File: src/rtl/dm_cache_flush.sv
// Flush engine for the direct-mapped cache: walks every index, writes valid+dirty
// lines back to memory and clears their dirty bit in the tag store.
module dm_cache_flush #(
  parameter int NUM_LINES = 1024,
  parameter int INDEX_W   = 10,
  parameter int TAG_W     = 18,
  parameter int LINE_W    = 128
) (
  input  logic               clk,
  input  logic               rst,
  input  logic               flush_start,
  output logic               flush_busy,
  output logic               flush_done,
  output logic [INDEX_W-1:0] tag_req_index,
  output logic               tag_req_we,
  output logic [TAG_W+1:0]   tag_write,
  input  logic [TAG_W+1:0]   tag_read,
  output logic [INDEX_W-1:0] data_req_index,
  output logic               data_req_we,
  input  logic [LINE_W-1:0]  data_read,
  output logic [31:0]        mem_req_addr,
  output logic [LINE_W-1:0]  mem_req_data,
  output logic               mem_req_rw,
  output logic               mem_req_valid,
  input  logic               mem_ready
);

  typedef enum logic [2:0] {IDLE, CHECK, WRITEBACK, CLEAN, DONE} state_t;

  localparam logic [INDEX_W-1:0] LAST_IDX = INDEX_W'(NUM_LINES - 1);

  state_t              state_reg, state_next;
  logic [INDEX_W-1:0]  idx_reg, idx_next;
  logic [TAG_W-1:0]    tag_reg, tag_next;
  logic [31:0]         addr_reg, addr_next;
  logic [LINE_W-1:0]   data_reg, data_next;
  logic                rw_reg, rw_next;
  logic                valid_reg, valid_next;

  logic                line_valid, line_dirty;
  logic [TAG_W-1:0]    line_tag;

  assign line_valid = tag_read[TAG_W+1];
  assign line_dirty = tag_read[TAG_W];
  assign line_tag   = tag_read[TAG_W-1:0];

  always_ff @(posedge clk or posedge rst) begin
    if (rst) begin
      state_reg <= IDLE;
      idx_reg   <= '0;
      tag_reg   <= '0;
      addr_reg  <= '0;
      data_reg  <= '0;
      rw_reg    <= 1'b0;
      valid_reg <= 1'b0;
    end else begin
      state_reg <= state_next;
      idx_reg   <= idx_next;
      tag_reg   <= tag_next;
      addr_reg  <= addr_next;
      data_reg  <= data_next;
      rw_reg    <= rw_next;
      valid_reg <= valid_next;
    end
  end

  always_comb begin
    state_next = state_reg;
    idx_next   = idx_reg;
    tag_next   = tag_reg;
    addr_next  = addr_reg;
    data_next  = data_reg;
    rw_next    = rw_reg;
    valid_next = valid_reg;
    case (state_reg)
      IDLE: begin
        if (flush_start) begin
          idx_next   = '0;
          state_next = CHECK;
        end
      end
      CHECK: begin
        // Invalid lines are skipped even when their dirty bit is set.
        if (line_valid && line_dirty) begin
          addr_next  = 32'({line_tag, idx_reg, 4'b0000});
          data_next  = data_read;
          tag_next   = line_tag;
          rw_next    = 1'b1;
          valid_next = 1'b1;
          state_next = WRITEBACK;
        end else if (idx_reg == LAST_IDX) begin
          state_next = DONE;
        end else begin
          idx_next = idx_reg + 1'b1;
        end
      end
      WRITEBACK: begin
        if (mem_ready) begin
          valid_next = 1'b0;
          state_next = CLEAN;
        end
      end
      CLEAN: begin
        if (idx_reg == LAST_IDX) begin
          state_next = DONE;
        end else begin
          idx_next   = idx_reg + 1'b1;
          state_next = CHECK;
        end
      end
      DONE:    state_next = IDLE;
      default: state_next = IDLE;
    endcase
  end

  always_comb begin
    flush_busy     = (state_reg != IDLE);
    flush_done     = (state_reg == DONE);
    tag_req_index  = idx_reg;
    data_req_index = idx_reg;
    tag_req_we     = (state_reg == CLEAN);
    tag_write      = {1'b1, 1'b0, tag_reg};
    data_req_we    = 1'b0;
    mem_req_addr   = addr_reg;
    mem_req_data   = data_reg;
    mem_req_rw     = rw_reg;
    mem_req_valid  = valid_reg;
  end

endmodule
File: config.mk
export PLATFORM = ihp-sg13g2
export DESIGN_NAME = dm_cache_flush
export DESIGN_NICKNAME = d
export VERILOG_FILES = /design/src/rtl/dm_cache_flush.sv
export SDC_FILE = /design/constraint.sdc
export NUM_CORES = 1
export LEC_CHECK = 0
export BUFFER_PORTS_ARGS = -buffer_cell sg13g2_buf_4
export CORE_MARGIN = 20
export CORE_UTILIZATION = 48
export CTS_CLUSTER_SIZE = 7
export DETAILED_ROUTE_END_ITERATION = 8
export PLACE_DENSITY = 0.9
export SYNTH_ARGS = -nofsm -noshare
export SYNTH_HDL_FRONTEND = slang
export SYNTH_SLANG_ARGS = --single-unit
File: constraint.sdc
create_clock -name clk -period 5.43 [get_ports clk]
set_clock_uncertainty 0.05 [all_clocks]
set_input_delay 1.086 -clock clk [delete_from_list [all_inputs] [get_ports clk]]
set_output_delay 1.086 -clock clk [all_outputs]
set_load 0.01 [all_outputs]
Word level (Yosys, flattened, before mapping):

Cells that the tools add are included.

* output and inout bits: 206
* ROM bits: 0
* word-level logic and storage cells: 40
* memory bits (writable): 0
* bits in latches: 0
* bits in registers: 189
* memories kept: 0
* input bits: 152

* shifts and indexed selects: 0
* add/sub/neg operators: 1
* div/mod/pow operators: 0
* $lt $le $gt $ge: 0
* equal/unequal tests: 10
* muxes and demuxes: 13
* multipliers: 0
* reductions and logical operators: 9
* bitwise operators: 0

Operators by type and width (number)
* $mux 10: 3
* $pmux 10 s3: 1
* $mux 3: 5
* $pmux 3 s4: 1
* $add 10x1->10 const B: 1
* $eq 10x10->1 const B: 1
* $reduce_and 3->1: 3
* $ne 2x2->1 const B: 4
* $eq 3x2->1 const B: 2
* $reduce_bool 3->1: 2
* $eq 3x1->1 const B: 1
* $eq 3x3->1 const B: 1
* $logic_not 3->1: 1
* $ne 3x3->1 const B: 1
* $mux 1: 2
* $pmux 1 s2: 1
* $reduce_and 2->1: 1
* $reduce_bool 2->1: 1
* $logic_and 1x1->1: 1

Logic depth before layout (Yosys ltp):

Gate-level depths: netlist (run 1).

* depth after elaboration: 4
* depth in mapped cells: 8
* gate-level depth less buffers: 4

Worst setup path after synthesis (run 1):

OpenSTA, ideal clock, no wires.

* kind: input to register
* start: in tag_read[18]
* end: reg tag_reg[17]
* path buffers: 3
* setup time: 0.118 ns
* cell stages on the path: 7
* required time: 5.262 ns
* data arrival time: 1.803 ns
* setup slack: 3.459 ns
* cell sequence: nand3_1 > nand2b_1 > nand2b_2 > buf_8 > buf_16 > buf_16 > mux2_1

* word-level cells in the longest chain between the ends: 2

RTL lines
* start: declaration: RTL line 17 `input logic [TAG_W+1:0] tag_read,`
* $logic_and 1x1->1: RTL line 84 `if (line_valid && line_dirty) begin`
* $reduce_and 2->1 (no source line)
* end signal: assignment: RTL line 59 `tag_reg <= tag_next;`
* end: declaration: RTL line 34 `logic [TAG_W-1:0] tag_reg, tag_next;`

No other way between the ends.
A chain may end at the register's enable or synchronous reset.

Worst setup path in the final report (run 1):

* start: in tag_read[18]
* end: reg data_reg[6] (netlist: mem_req_data[6])

* word-level cells in the longest chain between the ends: 2

RTL lines
* $logic_and 1x1->1: RTL line 84
* $reduce_and 2->1 (no source line)
* end signal: assignment: RTL line 61 `data_reg <= data_next;`
* end: declaration: RTL line 36 `logic [LINE_W-1:0] data_reg, data_next;`

No other way between the ends.

==> results of run 1 <==
-- where the power goes --
group / internal [mW] / switching [mW]
sequential: 2.35 / 0.236
combinational: 0.843 / 0.507
clock: 0.879 / 0.407
total: 4.07 / 1.15
-- synth_stat cells --
cell	n
buf_16	15
nand3_1	5
a21oi_1	3
buf_2	5
nand2_1	6
buf_1	38
nor3_1	2
and4_1	2
mux2_1	157
nand4_1	5
and3_1	1
o21ai_1	10
nand2b_2	1
or4_1	1
tiehi	1
nor2b_1	4
a22oi_1	8
inv_1	11
a21o_1	3
nand2b_1	4
nand3b_1	1
dfrbpq_1	171
tielo	1
and2_1	5
a221oi_1	1
nor2_1	2
buf_8	2
or2_1	4
buf_4	2
-- routing by layer --
metal	vias up	GRT usage, %	routed length [µm]
Metal4	0	0.2423	1000
Metal5	-	0	0
Metal2	2465	27.47	18440
Metal3	115	15.46	14190
Metal1	2565	-	-
-- worst reg2reg max path: stages, from the launching register on --
cell and delay (ps):
dfrbpq_1 250, nand3_1 210, nand2b_1 170, nand2b_2 190, buf_1 170, buf_1 210
buf_1 180, buf_1 170, buf_1 170, buf_1 200, mux2_1 180
-- per-stage QoR --
stage                     util [%]  area (µm²)  std cells  total power [mW]
after floorplan                  -       13090        476             3.109
after global placement       66.99       17510        822             3.888
after global routing         72.97       19070        882             5.409
after detailed placement     66.99       17510        822             3.951
final                        72.97       19070        882             5.226
after CTS                    72.97       19070        882             5.257
-- cell type report --
type,instances,area [µm²],share of cell area (%)
flip-flops and latches,171,8377,43.92
repair buffers,408,5501,28.84
multi-input cells,225,3520,18.46
clock buffers,49,1504,7.886
clock inverters,11,59.88,0.3139
inverters,11,59.88,0.3139
tie cells,7,50.80,0.2664
-- how the worst max path moves through the flow --
| stage | to | startpoint | depth (start not counted) |
|---|---|---|---|
| 6_report | mem_req_data[6] | tag_read[18] | 11 |
| 5_1_grt | mem_req_data[6] | tag_read[18] | 11 |
| 4_1_cts | mem_req_data[6] | tag_read[18] | 11 |
| 3_5_place_dp | mem_req_data[6] | tag_read[18] | 11 |
| 3_3_place_gp | mem_req_data[27] | tag_read[18] | 11 |
| 2_1_floorplan | data_req_index[0] | rst | 1 |
-- cell usage in the layout, fill, tap and decap left out, drive strengths merged --
cell and n:
buf 457, dfrbpq 171, and3 1, or4 1, or2 4, and4 2
nor3 2, nand2b 5, a21oi 3, nand4 5, nor2b 4, a221oi 1
tiehi 1, nor2 2, mux2 157, nand2 6, nand3 5, o21ai 10
inv 22, tielo 6, a21o 3, and2 5, nand3b 1, a22oi 8
-- cell families after synthesis --
| group | Yosys count | share of synthesized area [%] |
|---|---|---|
| DFF | 171 | 64.20 |
| muxes | 157 | 21.83 |
| buffers and inverters | 73 | 8.718 |
| and+or+nand+nor | 43 | 3.170 |
| AOI/OAI and AO/OA | 25 | 1.972 |
| other | 2 | 0.1112 |
==> impl_metrics.csv, run 1 <==
group,metric,value,unit
status,outcome,"complete, but fails checks",
status,failed_checks,"max-fanout violations",
sta,hold_violations,0,
sta,worstMarginPinSlew,287.7,ps
sta,fin_crit_sh,50.90,%
global_routing,grt_use_total,10.45,%
critical_path,cp-end-kind,"flip-flop",
synthesis,yosysWarnings,1,
flow_run,maxCapViolations,0,
pwr,pwr_density_cell,274.0,nW/µm²
critical_path,r2r_cells,10,
cts,cts-root-buf,"buf_8",
global_routing,grt_overflow_total,0,
critical_path,cp_slowest_cell,"buf_1",
die,placeableCoreArea,26140,µm²
cts,cts_resized,0,
critical_path,max_stage_delay,210,ps
sta,maxSlewHeadroom,88.53,%
critical_path,crit_fanout,8,
sta,drv_slew,0,
sta,clock.fmax,361.8,MHz
place,gp_congestion,0.6235,
cts,htree_levels,5,
detailed_routing,routed_wl,33.63,mm
die,ioPinCount,358,
critical_path,cpMostUsedCell,"buf_1",
sta,rsz0062_at_grt,"false",
detailed_routing,ant_nets,0,
sta,hold_ws,245.3,ps
sta,drv_fanout,1,
cts,tritoncts,"built",
detailed_routing,drcViolationCount,0,
hold_path,holdCritPathClass,"reg2reg",
critical_path,path_delay_family,"buffers and inverters",
pwr,leakage,665.2,nW
critical_path,cp_num_buf_inv,7,
die,fp.dieW,204.9,µm
sta,finalSetupViolCount,0,
die,die_y,204.9,µm
critical_path,arrival,2960,ps
critical_path,regToRegStartpoint,"state_reg[0]",
cts,numCtsBuffers,49,
place,dp_hpwl,27.59,mm
die,taps,0,
hold_path,hold_depth,1,
detailed_routing,routed-via-count,5145,
global_routing,grt_pass1_vias,5615,
synthesis,syn_area_per_cell,27.71,µm²
cts,postCtsSetupBuffers,0,
place,io_buffers,350,
hold_path,hold_path_end,"mem_req_rw",
cts,clock_path_buffers,3,
cts,numClockSinks,171,
synthesis,synth_area,13050,µm²
die,start_util,49.92,%
pwr,vdd_drop_max,0.003922,V
critical_path,reg2reg_to,"mem_req_data[6]",
synthesis,synth.area.top_cells,"dfrbpq_1, mux2_1, buf_16",
detailed_routing,wl_per_cell,38.12,µm
hold_path,min-delay-start,"mem_req_rw",
synthesis,synth.yosys.seq_area_share,64.20,%
synthesis,yosysTopAreaCell,"dfrbpq_1",
critical_path,cp_cell_sequence,"buf_4 > nand3_1 > nand2b_1 > nand2b_2 > buf_1 > buf_1 > buf_1 > buf_1 > buf_1 > buf_1 > mux2_1",
cells_and_area,fill_cells,971,
synthesis,yosysTopAreaCellShare,64.20,%
synthesis,synth-seq-cells,171,
synthesis,synth_cells,471,
cells_and_area,n_antenna_cell,0,
global_routing,antenna_found_initial,0,
cts,clk_latency,370,ps
synthesis,yosysUniqueCellTypes,29,
critical_path,path_class,"in2reg",
sta,setup_ws,2666,ps
die,num_rows,42,
global_routing,grt_max_degree,17,
cells_and_area,nets,1025,
place,place_ws,2327,ps
detailed_routing,drt_iter0_drc,269,
cts,path_clk_slew,30,ps
sta,setup-tns-final,0,ps
detailed_routing,drtPass1Iterations,4,
cells_and_area,layout-drive-gt1-share,45.35,%
critical_path,regToRegSetupSlack,3160,ps
critical_path,cp.required,5630,ps
die,dieArea,41980,µm²
cells_and_area,largest_reg_flops,128,
critical_path,critPathLaunchType,"primary input",
detailed_routing,via_per_inst,5.833,
sta,period_needed,2764,ps
cells_and_area,syn_to_final_growth,46.16,%
global_routing,grt_pass1_wl,48.15,mm
cts,hold_buffers,0,
(Power assumes the default switching activity.)
==> run 2: changes to the inputs <==
- CORE_UTILIZATION: 48 -> 43
- PLACE_DENSITY: 0.9 -> 0.85
- clock period: 5.43 -> 2.5 ns (I/O delays scaled with it)
==> run 2 against run 1 <==
The run still ends with max-fanout violations unresolved. Clock power up 110%. Sequential cell count stayed put. Cell area grew 0.35%. Global-route usage down 1.6 points. Sequential power increased by 120%. Routed wire length is 8.8% lower. Sequential share of layout area is 0.15 points lower. Combinational power grew 110%. Highest routed layer unchanged.
==> impl_metrics.csv, run 2 (synthesized netlist as in run 1, its figures left out) <==
group,metric,value,unit
sta,maxSlewHeadroom,88.26,%
critical_path,max_stage_delay,270,ps
detailed_routing,wl_per_cell,34.50,µm
global_routing,grt_pass1_wl,44.20,mm
place,dp_hpwl,25.72,mm
die,dieArea,45880,µm²
critical_path,cp_cell_sequence,"nor2b_1 > and2_1 > buf_4",
detailed_routing,drtPass1Iterations,4,
flow_run,maxCapViolations,0,
sta,drv_fanout,1,
critical_path,cp_slowest_cell,"nor2b_1",
status,outcome,"complete, but fails checks",
cts,numClockSinks,171,
cts,clock_path_buffers,3,
cells_and_area,syn_to_final_growth,46.68,%
detailed_routing,wl_metal3,13.87,mm
sta,setup-tns-final,0,ps
cts,cts-root-buf,"buf_8",
cells_and_area,final_cell_area,19140,µm²
place,gp_congestion,0.6206,
cells_and_area,multi_input_area,3520,µm²
sta,worstMarginPinSlew,294.4,ps
cts,clk_latency,360,ps
cts,numCtsBuffers,49,
pwr,leakage,859.6,nW
cells_and_area,fill_cells,1309,
critical_path,reg2reg_to,"mem_req_data[51]",
cts,path_clk_slew,30,ps
detailed_routing,wl_metal2,16.54,mm
critical_path,path_class,"reg2out",
global_routing,use_metal3,14.19,%
global_routing,antenna_found_initial,0,
cells_and_area,seq_area,8377,µm²
critical_path,cp-end-kind,"output port",
detailed_routing,routed-via-count,4828,
die,num_rows,45,
cells_and_area,layout_commonest_cell,"buf_4",
pwr,vdd_drop_max,0.005115,V
cts,tritoncts,"built",
cts,postCtsSetupBuffers,0,
critical_path,regToRegStartpoint,"state_reg[0]",
cts,htree_levels,5,
sta,hold_ws,253.9,ps
critical_path,regToRegSetupSlack,930,ps
die,die_y,214.2,µm
critical_path,crit_end,"tag_req_we",
detailed_routing,routed_wl,30.67,mm
critical_path,arrival,1130,ps
cells_and_area,final_cell_mix,"buf_4, dfrbpq_1, mux2_1, buf_1, buf_8",
sta,finalSetupViolCount,0,
die,start_util,44.15,%
place,dpl_cell_area,17580,µm²
cells_and_area,largest_reg_flops,128,
cts,hold_buffers,0,
sta,fin_crit_sh,67.32,%
global_routing,grt_max_degree,17,
hold_path,holdCritPathClass,"reg2reg",
detailed_routing,drcViolationCount,0,
detailed_routing,wl_metal4,260,µm
pwr,pwr_density_cell,586.4,nW/µm²
sta,rsz0062_at_grt,"false",
sta,drv_slew,0,
die,fp.dieW,214.2,µm
cells_and_area,layout-drive-gt1-share,45.67,%
sta,hold_violations,0,
critical_path,critPathLaunchType,"flip-flop",
global_routing,metal2_usage,21.83,%
global_routing,grt_pass1_vias,5457,
sta,clock.fmax,594.2,MHz
detailed_routing,via_per_inst,5.431,
critical_path,cp.required,1950,ps
place,io_buffers,350,
die,placeableCoreArea,29560,µm²
cells_and_area,n_antenna_cell,0,
cells_and_area,nets,1032,
die,taps,0,
status,failed_checks,"max-fanout violations",
global_routing,grtUsagemetal4,0,%
detailed_routing,ant_nets,0,
global_routing,grt_overflow_total,0,
critical_path,crit_start,"state_reg[0]",
place,place_inst,829,
sta,setup_ws,817.0,ps
global_routing,grt_use_total,8.801,%
critical_path,r2r_cells,6,
die,ioPinCount,358,
cts,cts_resized,0,
sta,period_needed,1683,ps
critical_path,crit_fanout,8,
global_routing,grt-busiest-layer,"Metal2",
pwr,totalPowerFinal,11.22,mW
cells_and_area,fin_util,64.76,%
place,place_ws,611.8,ps
cells_and_area,layoutNonFillerInstCount,889,
detailed_routing,drt_iter0_drc,161,
## run 2: changes by cell type in the layout (fill, tap and decap cells not counted), sizes merged
cell  delta
buf      +7
## run 2: worst min path at each step
stage               cells past startpoint           endpoint  slack, ps     startpoint
floorplan                               1         mem_req_rw        240     mem_req_rw
global placement                        1         mem_req_rw        230     mem_req_rw
detailed placement                      1         mem_req_rw        250     mem_req_rw
CTS                                     2  data_req_index[9]        250    flush_start
global route                            2   mem_req_data[81]        240  data_read[81]
finish                                  1         mem_req_rw        250     mem_req_rw
## run 2: cell type report
class                      count  area share, %
clock buffer                  49          7.859
sequential                   171          43.77
timing repair buffer         415          29.08
tie                            7         0.2654
inverter                      11         0.3223
clock inverter                11         0.3128
multi-input combinational    225          18.39
## run 2: critical path, delay by kind of cell (launching register included)
| family | cells | cell delay (ps) |
|---|---|---|
| flops | 1 | 250 |
| buf+inv | 1 | 90 |
| simple gates | 2 | 420 |
## run 2: per-layer routing
| metal | share of wire (%) | vias to the layer above |
|---|---|---|
| Metal1 | - | 2567 |
| Metal3 | 45 | 46 |
| Metal4 | 0.85 | 0 |
| Metal2 | 54 | 2215 |
| Metal5 | 0 | - |
## run 2: where the power goes
group          switching [mW]  internal, mW
registers               0.459          5.11
logic                    1.05          1.84
clock network           0.864          1.91
==> run 3: changes to the inputs <==
- clock period: 2.5 -> 1.4 ns (I/O delays scaled with it)
==> run 3 against run 2 <==
The flow still finishes with violations (max-fanout violations). Register-to-register slack worse by 770 ps. Cell area up 2.0%. Via count up 3.1%. Cell count up 1.2%. Core utilization up 1.3 points.
==> impl_metrics.csv, run 3 (synthesized netlist as in run 1, its figures left out) <==
group,metric,value,unit
cts,htree_levels,5,
cts,numCtsBuffers,49,
die,num_rows,45,
sta,worstMarginPinSlew,326.6,ps
status,failed_checks,"max-fanout violations",
critical_path,max_stage_delay,180,ps
die,die_y,214.2,µm
critical_path,crit_fanout,7,
pwr,switching_share,21.29,%
critical_path,arrival,990,ps
global_routing,grt_pass1_wl,45.21,mm
place,place_ws,11.91,ps
global_routing,antenna_found_initial,0,
sta,setup-tns-final,0,ps
cells_and_area,final_cell_area,19520,µm²
pwr,p_switching,4.305,mW
pwr,leakage,847.4,nW
cells_and_area,layout-drive-gt1-share,47.78,%
cells_and_area,fin_util,66.03,%
global_routing,grt_max_degree,17,
detailed_routing,via_per_inst,5.532,
detailed_routing,wl_metal3,13.55,mm
critical_path,cp_slowest_cell,"dfrbpq_1",
sta,fin_crit_sh,94.31,%
detailed_routing,wl_metal2,17.48,mm
die,taps,0,
die,placeableCoreArea,29560,µm²
pwr,pwr-share-seq,49.1,%
sta,hold_ws,40.33,ps
place,dp_hpwl,26.07,mm
critical_path,regToRegSetupSlack,160,ps
detailed_routing,drcViolationCount,0,
sta,setup_ws,79.61,ps
flow_run,maxCapViolations,0,
pwr,vdd_drop_max,0.009137,V
pwr,pwr_density_cell,1036,nW/µm²
cells_and_area,layoutNonFillerInstCount,900,
sta,maxSlewHeadroom,86.97,%
pwr,p_clk_share,24.6,%
sta,finalSetupViolCount,0,
cts,clk_latency,360,ps
sta,drv_fanout,1,
sta,clock.fmax,757.4,MHz
detailed_routing,routed-via-count,4979,
global_routing,grt_use_total,9.091,%
detailed_routing,routed_wl,31.73,mm
global_routing,grt_pass1_vias,5483,
cells_and_area,n_antenna_cell,0,
cts,cts-root-buf,"buf_8",
pwr,pwr-share-comb,26.3,%
die,fp.dieW,214.2,µm
pwr,totalPowerFinal,20.22,mW
cells_and_area,largest_reg_flops,128,
place,gp_congestion,0.6128,
status,outcome,"complete, but fails checks",
place,place_inst,839,
die,start_util,44.15,%
detailed_routing,wl_metal4,696,µm
sta,rsz0062_at_grt,"false",
critical_path,cp_cell_sequence,"buf_2 > nor2b_2 > and2_1 > buf_4",
die,ioPinCount,358,
hold_path,holdCritPathClass,"in2reg",
place,io_buffers,350,
cells_and_area,nets,1043,
sta,period_needed,1320,ps
detailed_routing,wl_per_cell,35.25,µm
critical_path,cp-end-kind,"output port",
cts,path_clk_slew,30,ps
cts,tritoncts,"built",
die,dieArea,45880,µm²
sta,drv_slew,0,
critical_path,critPathLaunchType,"flip-flop",
sta,hold_violations,0,
place,dpl_cell_area,17930,µm²
pwr,p_int,15.91,mW
global_routing,grt_overflow_total,0,
cells_and_area,syn_to_final_growth,49.56,%
critical_path,path_class,"reg2out",
cts,numClockSinks,171,
detailed_routing,ant_nets,0,
cts,clock_path_buffers,3,
detailed_routing,drt_iter0_drc,206,
critical_path,cp.required,1070,ps
cells_and_area,final_cell_mix,"buf_4, dfrbpq_1, mux2_1, buf_1, buf_8",
detailed_routing,drtPass1Iterations,4,
cells_and_area,layout_commonest_cell,"buf_4",
## run 3: worst max-delay path, delay by kind of cell (launching register included)
kind,cells,cell delay [ps]
simple gates,2,240
flops,1,180
buf+inv,2,210
## run 3: power groups by stage
stage	sequential [mW]	combinational, mW	clock [mW]
after global routing	10.1	5.66	5.26
after global placement	9.93	5.28	0
final	9.92	5.32	4.98
after CTS	9.95	5.39	5.04
after detailed placement	9.97	5.36	0
after floorplan	10.1	1.88	0
## run 3: routing by layer
metal	GRT usage, %	vias up	share of wire, %
Metal3	13.75	74	43
Metal2	23.44	2305	55
Metal5	0	-	0.0095
Metal1	-	2598	-
Metal4	0.2818	2	2.2
## run 3: area by class of cell
class,count,area [µm²]
fill,1285,10040
sequential,171,8377
timing repair buffer,426,5928
multi-input combinational,225,3531
clock buffer,49,1504
inverter,11,65.32
clock inverter,11,59.88
tie,7,50.80
## run 3: worst paths after layout
kind | start | end | depth (start not counted)
worst min register to register | mem_req_rw | mem_req_rw | 1
worst max-delay path | state_reg[0] | tag_req_we | 4
worst max register to register | state_reg[0] | mem_req_data[104] | 7
min in group asynchronous | rst | state_reg[2] | 2
max in group asynchronous | rst | mem_req_data[27] | 4
worst min-delay path | flush_start | data_req_index[9] | 2
## run 3: timing repair
item                                    CTS  global route
setup buffers                             0             1
hold endpoints to repair                  0             0
hold buffers                              0             0
resized for setup                         1             2
endpoints found under the setup margin    1             2
